$ cat src/rtl/divide_controller.sv
// Sequencing controller for an attached multi-cycle signed divider:
// accepts one operand pair, strobes the divider, waits out its run, and holds the result.
module divide_controller #(
    parameter int BITS = 32
) (
    input  logic            clk,
    input  logic            clr,
    input  logic            req_valid,
    output logic            req_ready,
    input  logic [BITS-1:0] req_a,
    input  logic [BITS-1:0] req_m,
    output logic [BITS-1:0] div_a,
    output logic [BITS-1:0] div_m,
    output logic            div_start,
    input  logic [BITS-1:0] div_q,
    input  logic [BITS-1:0] div_r,
    input  logic            div_zero,
    output logic            resp_valid,
    input  logic            resp_ready,
    output logic [BITS-1:0] lo,
    output logic [BITS-1:0] hi,
    output logic            exception
);

    localparam int CW = $clog2(BITS);

    // Handshakes: a transfer happens on a rising edge where valid and ready are both 1;
    // valid, once raised by the producer, holds until that edge.
    typedef enum logic [2:0] {
        IDLE    = 3'd0,
        LOAD    = 3'd1,
        RUN     = 3'd2,
        CAPTURE = 3'd3,
        DONE    = 3'd4
    } state_t;

    state_t          state;
    logic [CW-1:0]   cnt;
    logic [BITS-1:0] op_a;
    logic [BITS-1:0] op_m;

    assign div_a = op_a;
    assign div_m = op_m;

    always_ff @(posedge clk or negedge clr) begin
        if (!clr) begin
            state      <= IDLE;
            cnt        <= '0;
            op_a       <= '0;
            op_m       <= '0;
            lo         <= '0;
            hi         <= '0;
            exception  <= 1'b0;
            div_start  <= 1'b0;
            resp_valid <= 1'b0;
            req_ready  <= 1'b1;
        end else begin
            case (state)
                IDLE: begin
                    if (req_valid && req_ready) begin
                        op_a      <= req_a;
                        op_m      <= req_m;
                        state     <= LOAD;
                        req_ready <= 1'b0;
                        div_start <= 1'b1;
                    end
                end
                LOAD: begin
                    div_start <= 1'b0;
                    if (div_zero) begin
                        // Divide-by-zero skips the run; lo/hi keep the previous result.
                        state      <= DONE;
                        exception  <= 1'b1;
                        resp_valid <= 1'b1;
                    end else begin
                        state     <= RUN;
                        cnt       <= CW'(BITS - 2);
                        exception <= 1'b0;
                    end
                end
                RUN: begin
                    if (cnt == '0) begin
                        state <= CAPTURE;
                    end else begin
                        cnt <= cnt - 1'b1;
                    end
                end
                CAPTURE: begin
                    lo         <= div_q;
                    hi         <= div_r;
                    state      <= DONE;
                    resp_valid <= 1'b1;
                end
                DONE: begin
                    if (resp_ready) begin
                        state      <= IDLE;
                        resp_valid <= 1'b0;
                        req_ready  <= 1'b1;
                    end
                end
                default: begin
                    state      <= IDLE;
                    div_start  <= 1'b0;
                    resp_valid <= 1'b0;
                    req_ready  <= 1'b1;
                end
            endcase
        end
    end

endmodule
$ cat config.mk
export PLATFORM = asap7
export DESIGN_NAME = divide_controller
export DESIGN_NICKNAME = d
export VERILOG_FILES = /design/src/rtl/divide_controller.sv
export SDC_FILE = /design/constraint.sdc
export NUM_CORES = 1
export LEC_CHECK = 0
export BUFFER_PORTS_ARGS = -buffer_cell BUFx4_ASAP7_75t_R
export CAP_MARGIN = 20
export CELL_PAD_IN_SITES_DETAIL_PLACEMENT = 1
export CELL_PAD_IN_SITES_GLOBAL_PLACEMENT = 1
export CORE_UTILIZATION = 43
export CORNER = TC
export DETAILED_ROUTE_END_ITERATION = 7
export GPL_TIMING_DRIVEN = 0
export PLACE_DENSITY_LB_ADDON = 0.1
export REMOVE_ABC_BUFFERS = 1
export SYNTH_ARGS = -nofsm -noshare
export SYNTH_HDL_FRONTEND = slang
export SYNTH_SLANG_ARGS = --single-unit
$ cat constraint.sdc
# times in ps, capacitances in fF
create_clock -name clk -period 495 [get_ports clk]
set_input_delay 74.25 -clock clk [delete_from_list [all_inputs] [get_ports clk]]
set_output_delay 74.25 -clock clk [all_outputs]
set_load 0.5 [all_outputs]
==> results.py, run 1 <==
metrics = {
    "floorplanning": {
        "boundaryPins": 265,
        "num_rows": 54,
        "initial_core_util": 0.435,
        "dieArea_um2": 278,
        "die_w_um": 16.7,
        "die_h_um": 16.7,
        "core-area_um2": 213,
    },
    "timing": {
        "relSlewSlack": 0.531,
        "slew_viol_final": 0,
        "final-setup-viol-count": 0,
        "finalCritPeriodShare": 0.742,
        "tightest_slew_ps": 150,
        "rsz0062_at_grt": "no",
        "fin_skew_ps": 4.78,
        "whs_ps": 4.20,
        "period_needed_ps": 367,
        "final_hold_viol_count": 0,
        "fmax_mhz": 2720,
    },
    "detailed_routing": {
        "drt-wirelength-per-cell_um": 2.03,
        "drt_pre_antenna_iters": 3,
        "vias": 7164,
        "drt_iter0_drc": 120,
        "vias_per_cell": 6.28,
        "drc": 0,
        "ant_nets": 0,
        "routed_wl_um": 2310,
    },
    "cells_and_area": {
        "area_delta_synth_final_pct": 43.6,
        "utilization": 0.624,
        "insertedDiodeCount": 0,
        "drive_gt1_frac": 0.370,
        "finalNetCount": 1154,
    },
    "clock_tree": {
        "cts_made_buffers": 17,
        "cts.clk_slew.worst_paths_ps": 17,
        "cts_resized": 0,
        "cts_buffer_depth": 2,
        "cts_setup_buffers": 0,
        "cts_sinks": 140,
        "hold_buffers": 0,
        "clk_latency_ps": 82,
        "root_buffer": "BUFx4",
        "cts_tree": "built",
        "htree_levels": 4,
    },
    "setup_path": {
        "cp-end-kind": "flip-flop",
        "crit_arrival_ps": 442,
        "critical_path_buf_inv_count": 3,
        "reg2reg_from": "state[2]$_DFFE_PN0P_",
        "reg2reg_to": "div_a[8]$_DFFE_PN0P_",
        "r2r_cells": 6,
        "cp_slowest_cell": "DFFASRHQNx1",
        "ff2ff_setup_slack_ps": 128,
        "cp_cell_sequence": "BUFx6f, AND4x2, BUFx16f, BUFx16f, NOR2x1, AO21x2",
        "start_kind": "flip-flop",
        "cp_top_family": "buffers and inverters",
        "slowest_delay_ps": 98,
        "path_common_cell": "BUFx16f",
        "path_class": "flip-flop to flip-flop",
        "cp_max_fo": 30,
        "cp.required_ps": 569,
    },
    "yosys": {
        "ys.flop_type": "DFFASRHQNx1",
        "synth_fa_ha_area_frac": 0,
        "synth.area.top_cells": "DFFASRHQNx1 (57%), AO21x1 (7.1%), AND4x1 (7.0%)",
        "synth_top_area_frac": 0.572,
        "seq_area_frac_synth": 0.572,
        "yosys_warnings": 1,
        "ys_top_cells_by_count": "INVx1 (141), DFFASRHQNx1 (140), AO21x1 (75)",
        "yosys_register_bits": 140,
        "netlist_instances": 626,
        "avgSynthCellArea_um2": 0.148,
        "mappedNetlistArea_um2": 92.7,
        "async_flop_share": 1.00,
        "yosys.area_share.xor_xnor": 0,
        "synth-compound-area-share": 0.146,
        "synth.most_common_cell": "INVx1",
        "yosys.area_share.simple": 0.161,
        "yosysTopAreaCell": "DFFASRHQNx1",
        "synth_cell_type_count": 27,
        "synth_comb_area_leader": "simple AND/OR/NAND/NOR gates",
    },
    "placement": {
        "post-dp-hpwl_um": 1770,
        "place_congestion": 0.539,
        "numPortBuffers": 264,
    },
    "global_routing": {
        "grt_usage": 0.102,
        "top_usage_layer": "M2",
        "use_m4": 0.0405,
        "use_m2": 0.218,
        "overflow": 0,
        "grt_max_degree": 56,
        "grt_pass1_vias": 6976,
        "use_m3": 0.192,
        "grt_pass1_wl_um": 3650,
    },
    "hold_path": {
        "holdCritPathClass": "input port to asynchronous set/reset pin",
    },
    "pwr": {
        "power_density_nw_per_um2": 12700,
        "p_leak_nw": 105,
        "ir_drop_uv": 3980,
    },
    "run": {
        "maxCapViolations": 0,
    },
    "status": {
        "outcome": "finished, final reports clean",
    },
}
[per-stage QoR]
step	cells	total power (W)	cell area, µm²	TNS, ps	setup WS, ps
3_3_place_gp	1092	0.00137	124	-26336	-252
6_report	1141	0.00170	133	0	128
5_1_grt	1141	0.00176	133	0	114
4_1_cts	1141	0.00171	133	0	134
3_5_place_dp	1110	0.00139	128	0	135
2_1_floorplan	720	0.00100	93.8	-9337	-123
[power breakdown]
part / leakage [nW] / internal (W) / switching (W) / total (W)
registers: 23.5 / 0.000569 / 0.0000935 / 0.000663
logic: 74.2 / 0.000464 / 0.000248 / 0.000712
clock network: 7.22 / 0.000187 / 0.000133 / 0.000321
[layer usage]
layer  up-vias  wire, µm
M3         452      1050
M1        2651         -
M5           4       209
M2        3877       810
M4         178       245
M7           -         0
M6           2         0
[area by class of cell]
cell class / count / area [µm²]
fill: 1610 / 80.2
clock inverter: 8 / 0.685
clock buffer: 23 / 4.37
sequential: 140 / 53.1
inverter: 141 / 6.20
tie: 140 / 6.12
tap: 108 / 3.15
multi-input combinational: 299 / 28.4
timing repair buffer: 282 / 31.1
[flip-flops by register name, summed over array words and instances (netlist names)]
| name | cells |
|---|---|
| hi | 32 |
| lo | 32 |
| div_a | 32 |
| div_start | 1 |
| exception | 1 |
| cnt | 5 |
| resp_valid | 1 |
| state | 3 |
| div_m | 32 |
| req_ready | 1 |
[worst max-delay path by stage]
stage	from	end	slack (ps)	cells after the start
floorplan	state[2]$_DFFE_PN0P_	div_a[0]$_DFFE_PN0P_	-123	2
global placement	state[2]$_DFFE_PN0P_	div_a[20]$_DFFE_PN0P_	-252	2
detailed placement	state[2]$_DFFE_PN0P_	div_a[12]$_DFFE_PN0P_	135	6
CTS	state[2]$_DFFE_PN0P_	div_a[20]$_DFFE_PN0P_	134	6
global route	state[2]$_DFFE_PN0P_	div_a[8]$_DFFE_PN0P_	114	6
finish	state[2]$_DFFE_PN0P_	div_a[8]$_DFFE_PN0P_	128	6
[cells in the final DEF, fill, tap and decap left out]
cell type      n
BUFx16f        5
BUFx12f        3
AO21x2        56
AND2x4         1
NOR3x1         1
BUFx8          3
AOI22x1        1
BUFx6f         8
INVx1        139
BUFx2          1
INVx5          1
INVx4          2
BUFx24         1
AND5x1         1
OR4x1          3
AND4x2         1
NOR2x1        64
AND4x1        64
AO21x1        75
OR2x2          3
INVx6          1
OA21x2         4
AND2x2         1
NAND2x1        8
OR3x1          5
OAI21x1        2
INVx2          2
AND3x1         5
BUFx10        19
OA211x2        1
INVx3          4
DFFASRHQNx1  140
BUFx4        265
AO32x1         3
TIEHIx1      140
[cell families (layout without fill, tap and decap cells)]
kind of cell / Yosys count / after routing
and+or+nand+nor: 157 / 157
DFF: 140 / 140
other: 1 / 140
buffers and inverters: 186 / 454
AOI/OAI and AO/OA: 142 / 142
Note: power is estimated with default switching activity, not from simulation.
==> run 2: changes to the inputs <==
Settings changed: CORE_UTILIZATION 43 to 36.
Clock period 495 ps to 310 ps, I/O delays scaled along.
==> run 2 against run 1 <==
Effect of this change: power grew 60%; utilization fell by 6.6 points; final cell count is 11% higher; setup slack lost 100 ps; critical path depth stayed put; first-iteration DRC count shrank 18%; count of clock-buffer cells in the layout fell by 3; sequential share of layout area fell by 2.5 points; clock power increased by 54%; register-to-register slack got worse by 100 ps; design area increased by 6.6%; combinational power up 64%.
==> results.py, run 2 (synthesized netlist as in run 1, its figures left out) <==
metrics = {
    "floorplanning": {
        "initial_core_util": 0.364,
        "die_w_um": 18.1,
        "dieArea_um2": 326,
        "boundaryPins": 265,
        "num_rows": 59,
        "core-area_um2": 255,
        "die_h_um": 18.1,
    },
    "detailed_routing": {
        "drc": 0,
        "drt-wirelength-per-cell_um": 1.96,
        "wl_m3_um": 1120,
        "drt-m2-wl_um": 958,
        "ant_nets": 0,
        "wl_m4_um": 235,
        "drt_pre_antenna_iters": 3,
        "routed_wl_um": 2480,
        "vias_per_cell": 5.91,
        "drt_iter0_drc": 98,
        "vias": 7482,
    },
    "hold_path": {
        "hold_depth": 3,
        "hp-start": "div_q[11]",
        "holdCritPathClass": "input port to flip-flop",
    },
    "timing": {
        "final-setup-viol-count": 0,
        "period_needed_ps": 285,
        "tightest_slew_ps": 122,
        "slew_viol_final": 0,
        "rsz0062_at_grt": "no",
        "final_hold_viol_count": 0,
        "whs_ps": 3.32,
        "fin_skew_ps": 5.23,
        "relSlewSlack": 0.619,
        "finalCritPeriodShare": 0.921,
        "fmax_mhz": 3500,
    },
    "placement": {
        "numPortBuffers": 264,
        "place_congestion": 0.537,
        "place_inst": 1119,
        "post-dp-hpwl_um": 1750,
    },
    "run": {
        "maxCapViolations": 0,
    },
    "pwr": {
        "p_sw_frac": 0.288,
        "p_leak_nw": 113,
        "clock_power_share": 0.182,
        "internal_power_w": 0.00194,
        "p_seq_frac": 0.387,
        "p_sw_w": 0.000783,
        "ir_drop_uv": 7100,
        "power_density_nw_per_um2": 19100,
        "power_frac_comb": 0.431,
    },
    "global_routing": {
        "grt_usage": 0.0920,
        "overflow": 0,
        "grt_max_degree": 53,
        "grt_pass1_wl_um": 3840,
        "grt_pass1_vias": 7367,
    },
    "cells_and_area": {
        "finalNonFillerCells": 1265,
        "drive_gt1_frac": 0.433,
        "finalNetCount": 1267,
        "multiInputGateArea_um2": 28.4,
        "final_common_cell": "BUFx4",
        "seq_area_um2": 53.1,
        "utilization": 0.558,
        "layout_common_cells": "BUFx4 (265), DFFASRHQNx1 (140), TIEHIx1 (140)",
        "insertedDiodeCount": 0,
        "fillCellCount": 1846,
        "area_delta_synth_final_pct": 53.1,
    },
    "setup_path": {
        "start_kind": "flip-flop",
        "cp.required_ps": 373,
        "cp_max_fo": 37,
        "path_class": "flip-flop to flip-flop",
        "r2r_cells": 6,
        "crit_start": "state[1]$_DFFE_PN0P_",
        "reg2reg_from": "state[1]$_DFFE_PN0P_",
        "crit_arrival_ps": 349,
        "cp-end-kind": "flip-flop",
    },
    "clock_tree": {
        "htree_levels": 4,
        "cts_sinks": 140,
        "cts.clk_slew.worst_paths_ps": 16,
        "cts_tree": "built",
        "clk_latency_ps": 83,
        "root_buffer": "BUFx4",
        "cts_made_buffers": 17,
        "cts_buffer_depth": 2,
    },
    "status": {
        "outcome": "finished, final reports clean",
    },
}
==> run 2: cell types whose count changed in the layout (fill, tap and decap cells not counted), sizes merged <==
cell and change:
BUF +110, INV +3, CKINVDC +1
==> run 2: path summary, 6_finish.rpt <==
| check | to | slack [ps] |
|---|---|---|
| setup / recovery | cnt[3]$_DFFE_PN0P_ | 25 |
| max in group asynchronous | hi[22]$_DFFE_PN0P_ | 145 |
| setup reg to reg | cnt[3]$_DFFE_PN0P_ | 25 |
| hold reg to reg | resp_valid$_DFFE_PN0P_ | 61 |
| min in group asynchronous | div_a[4]$_DFFE_PN0P_ | 14 |
| hold / removal | lo[11]$_DFFE_PN0P_ | 3 |
==> run 2: timing repair <==
| action | in CTS | in global routing |
|---|---|---|
| setup buffers | 5 | 0 |
| hold buffers | 80 | 29 |
| gates resized for setup | 3 | 0 |
| endpoints found under the hold margin | 119 | 29 |
| endpoints found under the setup margin | 87 | 0 |
==> run 2: layout make-up <==
cell class                 count  share of cell area
clock buffer                  20              0.0262
sequential                   140               0.374
tap                          118              0.0242
clock inverter                12             0.00903
timing repair buffer         395               0.280
tie                          140              0.0431
inverter                     141              0.0438
multi-input combinational    299               0.200
==> run 2: metrics by stage <==
stage | setup TNS (ps) | setup WS, ps | total power (W) | instance area, µm²
after global placement | -53121 | -449 | 0.00219 | 124
after detailed placement | -1897 | -34.4 | 0.00222 | 129
final | 0 | 24.5 | 0.00272 | 142
after CTS | 0 | 20.6 | 0.00274 | 140
after floorplan | -33990 | -308 | 0.00160 | 93.8
after global routing | 0 | 15.8 | 0.00283 | 142
==> run 2: worst max-delay path: stages (launching register included) <==
cell	delay [ps]
DFFASRHQNx1	58
BUFx6f	25
INVx4	26
BUFx16f	37
OR4x1	66
NAND2x1	20
OA211x2	28
==> run 2: layer usage <==
layer,up-vias,share of wire,GRT usage
M7,-,0,0
M6,0,0,0
M5,0,0.064,0.0394
M4,164,0.095,0.0388
M3,420,0.45,0.174
M2,4020,0.39,0.205
M1,2878,-,-
==> run 2: power groups by stage <==
stage | combinational (W) | sequential (W) | clock [W]
after floorplan | 0.000548 | 0.00105 | 0
after global placement | 0.00112 | 0.00107 | 0
after detailed placement | 0.00115 | 0.00107 | 0
after CTS | 0.00118 | 0.00105 | 0.000503
after global routing | 0.00124 | 0.00107 | 0.000520
final | 0.00117 | 0.00105 | 0.000494
==> run 3: changes to the inputs <==
Settings changed: BUFFER_PORTS_ARGS -buffer_cell BUFx4_ASAP7_75t_R to -buffer_cell BUFx2_ASAP7_75t_R.
==> run 3 against run 2 <==
Effect of this change: worst hold slack gained 1.1 ps; wire length grew 4.4%; combinational power shrank 13%; utilization shrank 0.69 points; sequential power is essentially flat; non-clock buffer count grew 75; critical path type unchanged; die area is the same; design area shrank 1.2%; first-iteration DRC count grew 51%; clock power grew 2%; clock skew grew 0.57 ps.
==> results.py, run 3 (synthesized netlist as in run 1, its figures left out) <==
metrics = {
    "placement": {
        "place_ws_ps": -49.1,
        "place_inst": 1120,
        "place_congestion": 0.536,
        "numPortBuffers": 264,
        "post-dp-hpwl_um": 1720,
        "placed_area_um2": 121,
    },
    "global_routing": {
        "grt_max_degree": 51,
        "grt_pass1_vias": 7659,
        "overflow": 0,
        "grt_pass1_wl_um": 3880,
        "grt_usage": 0.0919,
    },
    "setup_path": {
        "cp_slowest_cell": "DFFASRHQNx1",
        "cp.required_ps": 372,
        "crit_arrival_ps": 354,
        "slowest_delay_ps": 85,
        "start_kind": "flip-flop",
        "cp_max_fo": 35,
        "cp_cell_sequence": "INVx2, BUFx16f, AND4x1, AO21x1",
        "cp-end-kind": "flip-flop",
        "reg2reg_from": "state[0]$_DFFE_PN0P_",
        "critical_path_buf_inv_count": 2,
        "path_class": "flip-flop to flip-flop",
        "cp_top_family": "buffers and inverters",
        "crit_start": "state[0]$_DFFE_PN0P_",
    },
    "run": {
        "maxCapViolations": 0,
    },
    "floorplanning": {
        "dieArea_um2": 326,
        "core-area_um2": 255,
        "initial_core_util": 0.364,
        "die_h_um": 18.1,
        "die_w_um": 18.1,
        "num_rows": 59,
        "boundaryPins": 265,
    },
    "detailed_routing": {
        "ant_nets": 0,
        "drc": 0,
        "vias_per_cell": 5.90,
        "drt-wirelength-per-cell_um": 1.93,
        "drt_iter0_drc": 148,
        "drt_pre_antenna_iters": 3,
        "vias": 7903,
        "routed_wl_um": 2590,
    },
    "timing": {
        "slew_viol_final": 0,
        "fin_skew_ps": 5.80,
        "fmax_mhz": 3420,
        "final-setup-viol-count": 0,
        "setup_ws_ps": 17.7,
        "rsz0062_at_grt": "no",
        "finalCritPeriodShare": 0.943,
        "final_hold_viol_count": 0,
        "tightest_slew_ps": 142,
        "relSlewSlack": 0.555,
        "period_needed_ps": 292,
    },
    "cells_and_area": {
        "design_area_um2": 140,
        "drive_gt1_frac": 0.468,
        "area_delta_synth_final_pct": 51.2,
        "finalNonFillerCells": 1340,
        "final_common_cell": "BUFx2",
        "insertedDiodeCount": 0,
        "layout_common_cells": "BUFx2 (440), DFFASRHQNx1 (140), TIEHIx1 (140)",
        "finalNetCount": 1342,
    },
    "pwr": {
        "p_sw_frac": 0.308,
        "clock_power_share": 0.195,
        "ir_drop_uv": 6530,
        "power_frac_comb": 0.396,
        "p_sw_w": 0.000796,
        "power_density_nw_per_um2": 18400,
        "p_leak_nw": 106,
        "internal_power_w": 0.00179,
        "p_seq_frac": 0.409,
    },
    "hold_path": {
        "holdCritPathClass": "input port to flip-flop",
        "hp-start": "req_m[6]",
    },
    "clock_tree": {
        "cts_buffer_depth": 2,
        "cts_tree": "built",
        "root_buffer": "BUFx4",
        "cts.clk_slew.worst_paths_ps": 15,
        "htree_levels": 4,
        "cts_made_buffers": 17,
        "clk_latency_ps": 83,
        "cts_sinks": 140,
    },
    "status": {
        "outcome": "finished, final reports clean",
    },
}
## run 3: layer usage
metal / vias up / wire length [µm] / track usage
M2: 4254 / 1010 / 0.209
M6: 0 / 0 / 0
M5: 2 / 125 / 0.0299
M7: - / 0 / 0
M1: 3028 / - / -
M3: 468 / 1210 / 0.179
M4: 151 / 240 / 0.0355
## run 3: final timing paths
check	end	slack (ps)	depth (start not counted)
max	hi[21]$_DFFE_PN0P_	18	4
min	div_m[6]$_DFFE_PN0P_	4	3
max reg2reg	hi[21]$_DFFE_PN0P_	18	4
min reg2reg	resp_valid$_DFFE_PN0P_	61	1
max in group asynchronous	hi[17]$_DFFE_PN0P_	188	4
min in group asynchronous	div_a[29]$_DFFE_PN0P_	12	3
## run 3: power by group through the flow
stage / registers (W) / clock network, W / logic, W
after floorplan: 0.00105 / 0 / 0.000548
after global placement: 0.00107 / 0 / 0.000946
after detailed placement: 0.00107 / 0 / 0.000975
after CTS: 0.00106 / 0.000513 / 0.00102
after global routing: 0.00107 / 0.000528 / 0.00109
final: 0.00106 / 0.000504 / 0.00102
## run 3: area by class of cell
class | instances | area, µm²
fillers | 1947 | 114
well taps | 118 | 3.44
tie cells | 140 | 6.12
multi-input cells | 299 | 28.4
inverters | 141 | 6.20
repair buffers | 470 | 38.0
clock buffers | 21 | 3.89
flip-flops and latches | 140 | 53.1
clock inverters | 11 | 1.05
## run 3: worst register-to-register path, stage delays in order, from the launching register on
cell and delay [ps]:
DFFASRHQNx1 85, INVx2 70, BUFx16f 48, AND4x1 51, AO21x1 18
## run 3: repair_timing
item	CTS	global route
endpoints found under the setup margin	69	42
gates resized for setup	0	1
hold buffers	140	35
hold endpoints to repair	174	35
gates cloned	0	3
setup buffers	4	7
pin swaps	0	1
## run 3: stage by stage
step	power (W)	hold slack, ps	util	setup TNS [ps]
finish	0.00258	4.47	0.551	0
global route	0.00268	0.0158	0.551	0
CTS	0.00259	0.0720	0.537	0
detailed placement	0.00204	60.7	0.476	-1744
global placement	0.00202	61.3	0.457	-53913
floorplan	0.00160	19.8	-	-33990
